`config.mk`:
```
export PLATFORM = ihp-sg13g2
export DESIGN_NAME = seven_seg_scan_ctrl
export DESIGN_NICKNAME = d
export VERILOG_FILES = /design/src/rtl/seven_seg_scan_ctrl.sv
export SDC_FILE = /design/constraint.sdc
export NUM_CORES = 1
export LEC_CHECK = 0
export BUFFER_PORTS_ARGS = -buffer_cell sg13g2_buf_4
export CAP_MARGIN = 20
export CORE_UTILIZATION = 51
export CTS_CLUSTER_SIZE = 7
export DETAILED_ROUTE_END_ITERATION = 6
export GPL_TIMING_DRIVEN = 0
export MAX_ROUTING_LAYER = Metal4
export PLACE_DENSITY_LB_ADDON = 0.2
export SETUP_SLACK_MARGIN = 0.4
export SYNTH_ARGS = -nofsm -noshare
export SYNTH_HDL_FRONTEND = slang
export SYNTH_SLANG_ARGS = --single-unit
export TNS_END_PERCENT = 100
```
`constraint.sdc`:
```
create_clock -name clk -period 1.7 [get_ports clk]
set_input_delay 0.34 -clock clk [delete_from_list [all_inputs] [get_ports clk]]
set_output_delay 0.34 -clock clk [all_outputs]
set_load 0.1 [all_outputs]
```
`src/rtl/seven_seg_scan_ctrl.sv`:
```
// Time-multiplexed scan controller for a common-cathode seven-segment display.
// Drives a shared BCD decoder plus one-hot digit enables with blanking, double buffering and leading-zero blanking.
module seven_seg_scan_ctrl #(
    parameter int NUM_DIGITS   = 4,
    parameter int REFRESH_DIV  = 50000,
    parameter int BLANK_CYCLES = 500
) (
    input  logic                    clk,
    input  logic                    rst_n,
    input  logic                    en,
    input  logic                    lzb,
    input  logic [4*NUM_DIGITS-1:0] value_in,
    input  logic                    load,
    output logic [3:0]              bcd,
    output logic [NUM_DIGITS-1:0]   digit_en,
    output logic                    frame_done,
    output logic                    pending
);

    localparam int CNT_W = (REFRESH_DIV > 1) ? $clog2(REFRESH_DIV) : 1;
    localparam int IDX_W = (NUM_DIGITS > 1) ? $clog2(NUM_DIGITS) : 1;
    localparam logic [CNT_W-1:0] CNT_LAST = CNT_W'(REFRESH_DIV - 1);
    localparam logic [CNT_W-1:0] CNT_SHOW = CNT_W'(BLANK_CYCLES);
    localparam logic [IDX_W-1:0] IDX_LAST = IDX_W'(NUM_DIGITS - 1);

    typedef enum logic {BLANK, SHOW} state_t;

    state_t                  state, next_state;
    logic [CNT_W-1:0]        cnt, next_cnt;
    logic [IDX_W-1:0]        idx, next_idx;
    logic [4*NUM_DIGITS-1:0] disp, next_disp, pend_buf;
    logic [3:0]              next_bcd;
    logic [NUM_DIGITS-1:0]   next_digit_en;
    logic                    next_frame_done;
    logic                    blank_slot, blank_now;
    logic                    transfer;
    logic [NUM_DIGITS-1:0]   lead_zero;

    // lead_zero[k]: digit k and every higher digit of the display buffer are zero
    always_comb begin : lz_scan
        logic zero_run;
        zero_run  = 1'b1;
        lead_zero = '0;
        for (int k = NUM_DIGITS - 1; k >= 0; k--) begin
            zero_run     = zero_run && (disp[4*k +: 4] == 4'd0);
            lead_zero[k] = zero_run;
        end
    end

    always_comb begin
        // The display buffer only swaps at a frame boundary, or any time the display is dark
        transfer        = pending && (frame_done || !en);
        next_disp       = transfer ? pend_buf : disp;
        next_state      = state;
        next_cnt        = cnt;
        next_idx        = idx;
        next_bcd        = bcd;
        next_digit_en   = '0;
        next_frame_done = 1'b0;
        blank_now       = blank_slot;

        if (!en) begin
            next_state = BLANK;
            next_cnt   = '0;
            next_idx   = '0;
        end else begin
            if (cnt == CNT_LAST) begin
                next_cnt = '0;
                next_idx = (idx == IDX_LAST) ? '0 : idx + 1'b1;
            end else begin
                next_cnt = cnt + 1'b1;
            end
            next_state = (next_cnt < CNT_SHOW) ? BLANK : SHOW;

            case (state)
                BLANK: begin
                    if (cnt == '0)
                        next_bcd = next_disp[4*idx +: 4];
                end
                SHOW: begin
                    if (cnt == CNT_SHOW)
                        blank_now = lzb && (idx != '0) && lead_zero[idx];
                    if (!blank_now)
                        next_digit_en[idx] = 1'b1;
                    next_frame_done = (cnt == CNT_LAST) && (idx == IDX_LAST);
                end
                default: ;
            endcase
        end
    end

    always_ff @(posedge clk) begin
        if (!rst_n) begin
            state      <= BLANK;
            cnt        <= '0;
            idx        <= '0;
            disp       <= '0;
            pend_buf   <= '0;
            pending    <= 1'b0;
            blank_slot <= 1'b0;
            bcd        <= '0;
            digit_en   <= '0;
            frame_done <= 1'b0;
        end else begin
            state      <= next_state;
            cnt        <= next_cnt;
            idx        <= next_idx;
            disp       <= next_disp;
            if (load)
                pend_buf <= value_in;
            pending    <= load || (pending && !transfer);
            blank_slot <= blank_now;
            bcd        <= next_bcd;
            digit_en   <= next_digit_en;
            frame_done <= next_frame_done;
        end
    end

endmodule

```
==> results of run 1 <==
==> worst paths after layout <==
check                              from       to  slack, ps  cells after the start
worst max-delay path             cnt[3]    state        460                      9
worst min-delay path              rst_n  cnt[13]        230                      3
worst max register to register   cnt[3]    state        460                      9
worst min register to register  pending  pending        330                      2
==> repair_timing <==
item / 4_1_cts / 5_1_grt
hold buffers: 0 / 0
gates resized for setup: 11 / 21
endpoints found under the hold margin: 0 / 0
setup buffers: 2 / 20
pin swaps: 4 / 10
endpoints found under the setup margin: 17 / 18
==> area by class of cell <==
class / count / area [um2]
fill: 497 / 3320
sequential: 62 / 3040
multi-input combinational: 203 / 2570
timing repair buffer: 64 / 777
tie: 62 / 450
clock buffer: 17 / 392
buffer: 15 / 147
inverter: 3 / 18.1
clock inverter: 2 / 10.9
==> routing by layer <==
layer   share of wire  vias up  global-route usage
Metal1              -     1282                   -
Metal2           0.53     1025               0.186
Metal3           0.46       25               0.119
Metal4          0.011        0                   0
Metal5              0        -                   -
==> sequential cells by signal (all words and copies together), names as in the netlist <==
register / flops
blank_slot: 1
frame_done: 1
pending: 1
state: 1
idx: 2
pend_buf: 16
bcd: 4
disp: 16
cnt: 16
digit_en: 4
==> worst max-delay path, cell delays in order, from the launching register on <==
cell,delay (ps)
dfrbpq_2,210
nand4_1,130
buf_4,110
buf_4,100
nor3_2,100
a21o_1,150
buf_8,90
buf_16,70
a21oi_1,30
or3_1,140
==> Yosys cell counts <==
cell type and n:
buf_1 8, buf_4 3, or2_1 1, and4_1 1
nor2_1 27, buf_2 4, nor3_2 1, nand2b_1 3
nor3_1 5, nand4_1 6, mux4_1 8, or3_1 2
nand3_1 9, a221oi_1 1, o21ai_1 6, nor4_1 11
xor2_1 7, and2_1 36, nand2_1 16, nor4_2 2
a21o_1 2, dfrbpq_1 62, nor2b_1 2, tiehi 1
xnor2_1 10, a21oi_1 11, inv_1 3, mux2_1 36
==> where the power goes <==
part           switching (mW)  total [mW]  internal [mW]
logic                   0.106       0.208          0.102
clock network           0.408        1.12          0.712
registers              0.0189        2.04           2.02
==> kinds of logic (layout without fill, tap and decap cells) <==
family | after synthesis | after routing | synth area share
AO/OA/AOI/OAI | 20 | 20 | 0.0340
flip-flops | 62 | 62 | 0.533
XOR/XNOR | 17 | 17 | 0.0433
multiplexers | 44 | 44 | 0.168
other | 1 | 62 | 0.00127
AND/OR/NAND/NOR | 122 | 122 | 0.194
buffers and inverters | 18 | 101 | 0.0270
==> stage by stage <==
step / setup slack, ps / std cells / hold slack, ps / area, um2
2_1_floorplan: 433 / 345 / 293 / 6150
4_1_cts: 403 / 408 / 207 / 7110
6_report: 456 / 428 / 233 / 7410
3_5_place_dp: 146 / 387 / 322 / 6660
3_3_place_gp: 302 / 374 / 312 / 6570
5_1_grt: 352 / 428 / 212 / 7410
==> impl_metrics.csv, run 1 <==
group,metric,value,unit
synthesis,synth-seq-cells,62,
routing,wl_metal3,4580,um
timing,relSlewSlack,0.894,
power,p_leak,254,nW
clocking,h-tree-depth,4,
run_status,violations,"max-fanout violations",
synthesis,ys_seq_area_frac,0.533,
placement,place_congestion,0.594,
global_routing,grt_max_degree,17,
clocking,clkLatencyLatePin,340,ps
timing,drv_fanout,1,
synthesis,syn_inst,284,
die,io_pins,31,
timing,fin_crit_sh,0.732,
synthesis,ys.warnings.count,1,
global_routing,antenna_found_initial,0,
timing,tightest_slew,266,ps
worst_setup_path,crit_path_end_kind,"register",
global_routing,grt_overflow,0,
finish,final_common_cell,"tiehi",
die,initial_core_util,0.532,
finish,synthToLayoutAreaGrowth,29.9,%
power,p_total,3.37,mW
timing,skew,4.11,ps
routing,first_pass_iters,4,
timing,slew_viol_final,0,
synthesis,syn_area,5700,um2
routing,remaining_drc_errors,0,
global_routing,grt_pass1_vias,2488,
power,pwr_density_cell,454,nW/um2
synthesis,synth_top_cell_by_area,"dfrbpq_1",
clocking,cts_sinks,62,
routing,first_iter_violations,137,
die,die_area,19800,um2
clocking,clockBufferDepth,2,
die,taps,0,
die,core_area,10700,um2
routing,wl_metal4,115,um
worst_setup_path,critPathKind,"register to register",
routing,routed_wirelength,10000,um
global_routing,track_usage,0.103,
worst_setup_path,crit_required,1920,ps
global_routing,grt_first_pass_wirelength,16000,um
clocking,cts_buffers,17,
synthesis,synthTopCellsByArea,"dfrbpq_1, mux2_1, and2_1",
routing,wl_per_cell,23.5,um
die,rows,27,
finish,final_util,0.691,
routing,ant_nets,0,
worst_hold_path,min_path_type,"input pin to register",
routing,wl_metal2,5340,um
clocking,clock_tree.root_cell,"buf_4",
finish,drive_gt1_frac,0.192,
routing,detail_route.vias_per_cell,5.45,
run_status,outcome,"finished, violations left",
timing,hold_viol_final,0,
worst_setup_path,critPathArrivalTime,1460,ps
synthesis,synth_top_area_frac,0.533,
die,die_y,141,um
worst_setup_path,cp_max_fo,8,
finish,fin_nets,449,
timing,setup-violations-final,0,
synthesis,synth_cell_types,28,
timing,finalCriticalPeriod,1240,ps
clocking,cts_tree,"done",
power,irDropWorstVdd,5250,uV
die,die_w,141,um
timing,tns,0,ps
worst_setup_path,critPathLaunchType,"register",
run,cap_viol_max_count,0,
timing,fmax,804,MHz
finish,antenna_cells,0,
placement,place_hpwl,7490,um
routing,via_count,2332,
clocking,clk_pin_slew,30,ps
placement,portBuffers,29,
timing,rsz0062_at_grt,"true",
finish,final_cell_mix,"tiehi, dfrbpq_1, buf_4, mux2_1, and2_1",
synthesis,syn_area_per_cell,20.1,um2
(Power assumes the default switching activity.)
==> run 2, diff against run 1 <==
Settings changed: ABC_AREA from default to 1.
Clock period 1.7 ns to 1 ns, I/O delays scaled along.
==> impl_metrics.csv, run 2 <==
group,metric,value,unit
synthesis,ys.warnings.count,1,
finish,drive_gt1_frac,0.291,
synthesis,synth_cell_types,22,
routing,remaining_drc_errors,0,
synthesis,synth_top_cell_by_area,"dfrbpq_1",
finish,top_regs,"cnt x16, disp x16, pend_buf x16",
placement,portBuffers,29,
run_status,outcome,"finished, violations left",
synthesis,ys_top_cells_by_count,"nor2_1, dfrbpq_1, inv_1",
routing,detail_route.vias_per_cell,5.54,
finish,regArea,3070,um2
clocking,h-tree-depth,4,
run,cap_viol_max_count,0,
finish,final_cell_mix,"tiehi, buf_1, nor2_1",
finish,n_fill_cell,378,
global_routing,antenna_found_initial,0,
timing,finalCriticalPeriod,1300,ps
power,pwr_density_cell,749,nW/um2
die,die_w,138,um
global_routing,grt_first_pass_wirelength,17500,um
placement,place_congestion,0.601,
worst_setup_path,crit_buf_inv,1,
finish,final_common_cell,"tiehi",
clocking,clockBufferDepth,2,
synthesis,synth_top_area_frac,0.563,
timing,fin_crit_sh,1.30,
die,initial_core_util,0.537,
die,taps,0,
timing,setup-violations-final,22,
worst_setup_path,crit_required,1220,ps
timing,tightest_slew,226,ps
finish,synthToLayoutAreaGrowth,50.9,%
synthesis,synth_comb_area_leader,"simple AND/OR/NAND/NOR gates",
worst_setup_path,critPathLaunchType,"register",
power,p_leak,194,nW
synthesis,syn_area_per_cell,15.1,um2
synthesis,synth_flop_cell,"dfrbpq_1",
finish,fin_nets,544,
worst_setup_path,critPathKind,"register to register",
run_status,violations,"max-fanout violations, negative setup slack",
die,rows,26,
timing,slew_viol_final,0,
worst_setup_path,cp_max_fo,5,
timing,hold_viol_final,0,
timing,fmax,772,MHz
synthesis,ys_seq_area_frac,0.563,
clocking,clock_tree.root_cell,"buf_4",
die,core_area,10000,um2
placement,place_hpwl,7830,um
routing,routed_wirelength,12900,um
synthesis,synthTopCellsByArea,"dfrbpq_1, nor2_1, a21oi_1",
worst_setup_path,critPathArrivalTime,1520,ps
clocking,cts_sinks,62,
worst_setup_path,path_cells,"inv_4 -> nor3_2 -> nand4_1 -> nor3_2 -> xnor2_1 -> nand3_1 -> nand2_1 -> nand2_2",
power,irDropWorstVdd,8270,uV
timing,skew,3.97,ps
die,die_y,138,um
synthesis,synth-seq-cells,62,
worst_setup_path,crit_family,"simple AND/OR/NAND/NOR gates",
synthesis,syn_area,5390,um2
worst_hold_path,min_path_type,"input pin to register",
synthesis,yosys.area_share.simple,0.246,
clocking,cts_buffers,17,
finish,multi_input_area,2270,um2
worst_setup_path,crit_path_end_kind,"register",
finish,antenna_cells,0,
placement,place_ws,-490,ps
synthesis,synth-xor-area-share,0.0135,
timing,drv_fanout,1,
timing,fin_ws,-295,ps
clocking,clk_pin_slew,30,ps
routing,first_iter_violations,208,
timing,relSlewSlack,0.910,
clocking,clkLatencyLatePin,340,ps
worst_setup_path,cp_slowest_stage_delay,220,ps
timing,holdWs,33.1,ps
routing,first_pass_iters,4,
die,io_pins,31,
die,die_area,19000,um2
synthesis,synth-compound-area-share,0.111,
routing,wl_per_cell,24.1,um
worst_setup_path,path_common_cell,"nor3_2",
synthesis,muxShareOfSynthArea,0,
global_routing,grt_pass1_vias,2881,
synthesis,syn_inst,356,
routing,ant_nets,0,
routing,via_count,2970,
finish,final_util,0.810,
global_routing,grt_overflow,0,
global_routing,grt_max_degree,17,
global_routing,track_usage,0.115,
synthesis,synth.most_common_cell,"nor2_1",
clocking,cts_tree,"done",
timing,rsz0062_at_grt,"true",
clocking,cts_hold_buf,0,
worst_setup_path,crit_slowest_cell,"dfrbpq_2",
## run 2: cell types whose count changed in the layout (fill, tap and decap cells not counted), moves of 12 or more
cell / delta
o21ai_1: +26
nor2_1: +23
buf_1: +23
dfrbpq_2: +14
buf_16: +13
inv_1: +43
buf_4: -13
nor2_2: +25
mux2_1: -35
and2_1: -34
dfrbpq_1: -14
a21oi_2: +12
## run 2: kinds of logic (layout without fill, tap and decap cells)
kind of cell           after synthesis  in the layout
AO/OA/AOI/OAI                       66             66
XOR/XNOR                             5              5
buffers and inverters               60            179
flip-flops                          62             62
other                                1             62
AND/OR/NAND/NOR                    162            162
## run 2: power by group
part | switching, mW | internal, mW
Clock | 0.778 | 1.36
Sequential | 0.0292 | 3.46
Combinational | 0.264 | 0.211
Total | 1.07 | 5.02
## run 2: what timing repair did
item,in CTS,in global routing
resized for setup,67,19
cloned,0,0
setup endpoints to repair,55,57
pin swaps,21,14
setup buffers,27,21
## run 2: tightest hold or removal path, stage by stage
cell and delay (ps):
buf_4 60, inv_1 30, a21oi_1 50
## run 2: final cells by class
cell class	count	area share
multi-input combinational	233	0.279
clock buffer	30	0.0598
tie	62	0.0553
inverter	48	0.0337
buffer	12	0.0205
clock inverter	2	0.00134
timing repair buffer	87	0.173
sequential	62	0.377
## run 2: metal layers
layer,vias to the layer above,routed length (um),global-route usage
Metal5,-,0,-
Metal4,0,944,0.00244
Metal3,153,5270,0.130
Metal2,1336,6680,0.207
Metal1,1481,-,-
## run 2: path summary, 6_finish.rpt
check	from	end	slack, ps	cells past startpoint
max reg2reg	cnt[3]	state	-300	8
min	value_in[5]	pend_buf[5]	30	3
max	cnt[3]	state	-300	8
min reg2reg	disp[12]	disp[12]	320	2
## run 2: metrics by stage
step | cell area (um2) | setup TNS, ps | total power, mW | cells
after global placement | 6490 | -3240 | 3.83 | 446
after global routing | 8140 | -5170 | 6.27 | 536
after CTS | 7870 | -2350 | 6.03 | 515
after floorplan | 6070 | -656 | 3.73 | 417
final | 8140 | -3190 | 6.09 | 536
after detailed placement | 6560 | -7390 | 3.85 | 456
==> run 3, diff against run 2 <==
Settings changed: REMOVE_ABC_BUFFERS from default to 1.
==> impl_metrics.csv, run 3 (synthesized netlist as in run 2, its figures left out) <==
group,metric,value,unit
routing,remaining_drc_errors,0,
finish,synthToLayoutAreaGrowth,51.0,%
worst_hold_path,holdPathStages,2,
worst_setup_path,cp_slowest_stage_delay,230,ps
timing,hold_viol_final,0,
global_routing,use_metal4,0.00171,
power,p_leak,205,nW
finish,top_regs,"cnt x16, disp x16, pend_buf x16",
global_routing,metal2_usage,0.212,
routing,wl_per_cell,23.1,um
finish,final_common_cell,"tiehi",
clocking,cts_hold_buf,0,
die,die_area,19000,um2
timing,relSlewSlack,0.888,
worst_setup_path,crit_path_end_kind,"register",
global_routing,grt_pass1_vias,2786,
worst_setup_path,cp_max_fo,5,
routing,ant_nets,0,
clocking,cts_tree,"done",
global_routing,grt_max_degree,17,
worst_setup_path,critPathArrivalTime,1550,ps
placement,portBuffers,30,
worst_setup_path,path_common_cell,"nor2_2",
worst_setup_path,critPathKind,"register to register",
clocking,clk_pin_slew,30,ps
placement,place_ws,-456,ps
routing,via_count,2852,
placement,place_congestion,0.594,
power,p_total,5.90,mW
worst_setup_path,critPathLaunchType,"register",
clocking,clock_tree.root_cell,"buf_4",
power,pwr_density_cell,725,nW/um2
run_status,outcome,"finished, violations left",
timing,setup-violations-final,27,
finish,antenna_cells,0,
finish,final_cell_mix,"tiehi, dfrbpq_1, nor2_1, inv_1, buf_1",
worst_setup_path,crit_required,1220,ps
die,taps,0,
die,initial_core_util,0.537,
routing,detail_route.vias_per_cell,5.47,
clocking,h-tree-depth,4,
routing,first_pass_iters,4,
finish,n_fill_cell,331,
die,die_w,138,um
timing,fin_ws,-325,ps
run_status,violations,"max-fanout violations, negative setup slack",
global_routing,grt_first_pass_wirelength,17300,um
worst_setup_path,path_cells,"nand2_1 -> nor2_2 -> nand4_1 -> nor3_2 -> nand3_1 -> nand2_1 -> nor2_2 -> nor2_2 -> nand2_2",
clocking,clkLatencyLatePin,340,ps
clocking,cts_sinks,62,
global_routing,use_metal3,0.120,
run,cap_viol_max_count,0,
die,rows,26,
die,die_y,138,um
timing,fin_crit_sh,1.32,
timing,tns,-4650,ps
timing,fmax,755,MHz
timing,finalCriticalPeriod,1320,ps
power,irDropWorstVdd,11500,uV
worst_setup_path,crit_slowest_cell,"dfrbpq_1",
global_routing,antenna_found_initial,0,
timing,slew_viol_final,0,
global_routing,track_usage,0.112,
placement,place_hpwl,7280,um
timing,rsz0062_at_grt,"true",
clocking,cts_buffers,17,
global_routing,busiest_layer,"Metal2",
timing,drv_fanout,1,
die,core_area,10000,um2
routing,routed_wirelength,12000,um
global_routing,grt_overflow,0,
worst_hold_path,min_path_type,"input pin to register",
worst_setup_path,r2r_cells,9,
timing,skew,4.22,ps
finish,fin_nets,542,
die,io_pins,31,
routing,first_iter_violations,293,
clocking,clockBufferDepth,2,
timing,tightest_slew,280,ps
finish,drive_gt1_frac,0.311,
## run 3: power breakdown
part           total [mW]  internal [mW]  switching, mW
Clock                1.92           1.21          0.706
Combinational       0.501          0.239          0.262
Sequential           3.49           3.46         0.0315
## run 3: layout make-up
class	instances	area, um2	share of cell area
clock inverter	2	10.9	0.00134
tie	62	450	0.0553
timing repair buffer	97	1650	0.203
sequential	62	3060	0.376
clock buffer	17	392	0.0481
multi-input combinational	233	2300	0.283
inverter	48	272	0.0334
## run 3: what timing repair did
item | CTS | global route
pin swaps | 21 | 35
setup endpoints to repair | 67 | 60
cloned | 0 | 0
setup buffers | 29 | 20
gates resized for setup | 110 | 44
## run 3: metal layers
layer | share of wire | routed length [um]
Metal2 | 0.55 | 6680
Metal4 | 0.050 | 604
Metal5 | 0 | 0
Metal3 | 0.40 | 4760
## run 3: worst paths after layout
path / from / endpoint / slack [ps]
worst max-delay path: cnt[4] / state / -320
worst min-delay path: load / pend_buf[0] / 30
worst max register to register: cnt[4] / state / -320
worst min register to register: pend_buf[3] / pend_buf[3] / 300
## run 3: metrics by stage
| step | hold slack (ps) | cell area, um2 | cells | util |
|---|---|---|---|---|
| floorplan | 258 | 5750 | 405 | - |
| global placement | 269 | 6180 | 435 | 0.615 |
| detailed placement | 272 | 6310 | 453 | 0.628 |
| CTS | 13.9 | 7680 | 501 | 0.764 |
| global route | 7.98 | 8140 | 521 | 0.810 |
| finish | 25.8 | 8140 | 521 | 0.810 |
## run 3: worst max-delay path: cells and delay by family, from the launching register on
kind	cells	cell delay (ps)
flops	1	230
simple gates	9	1000
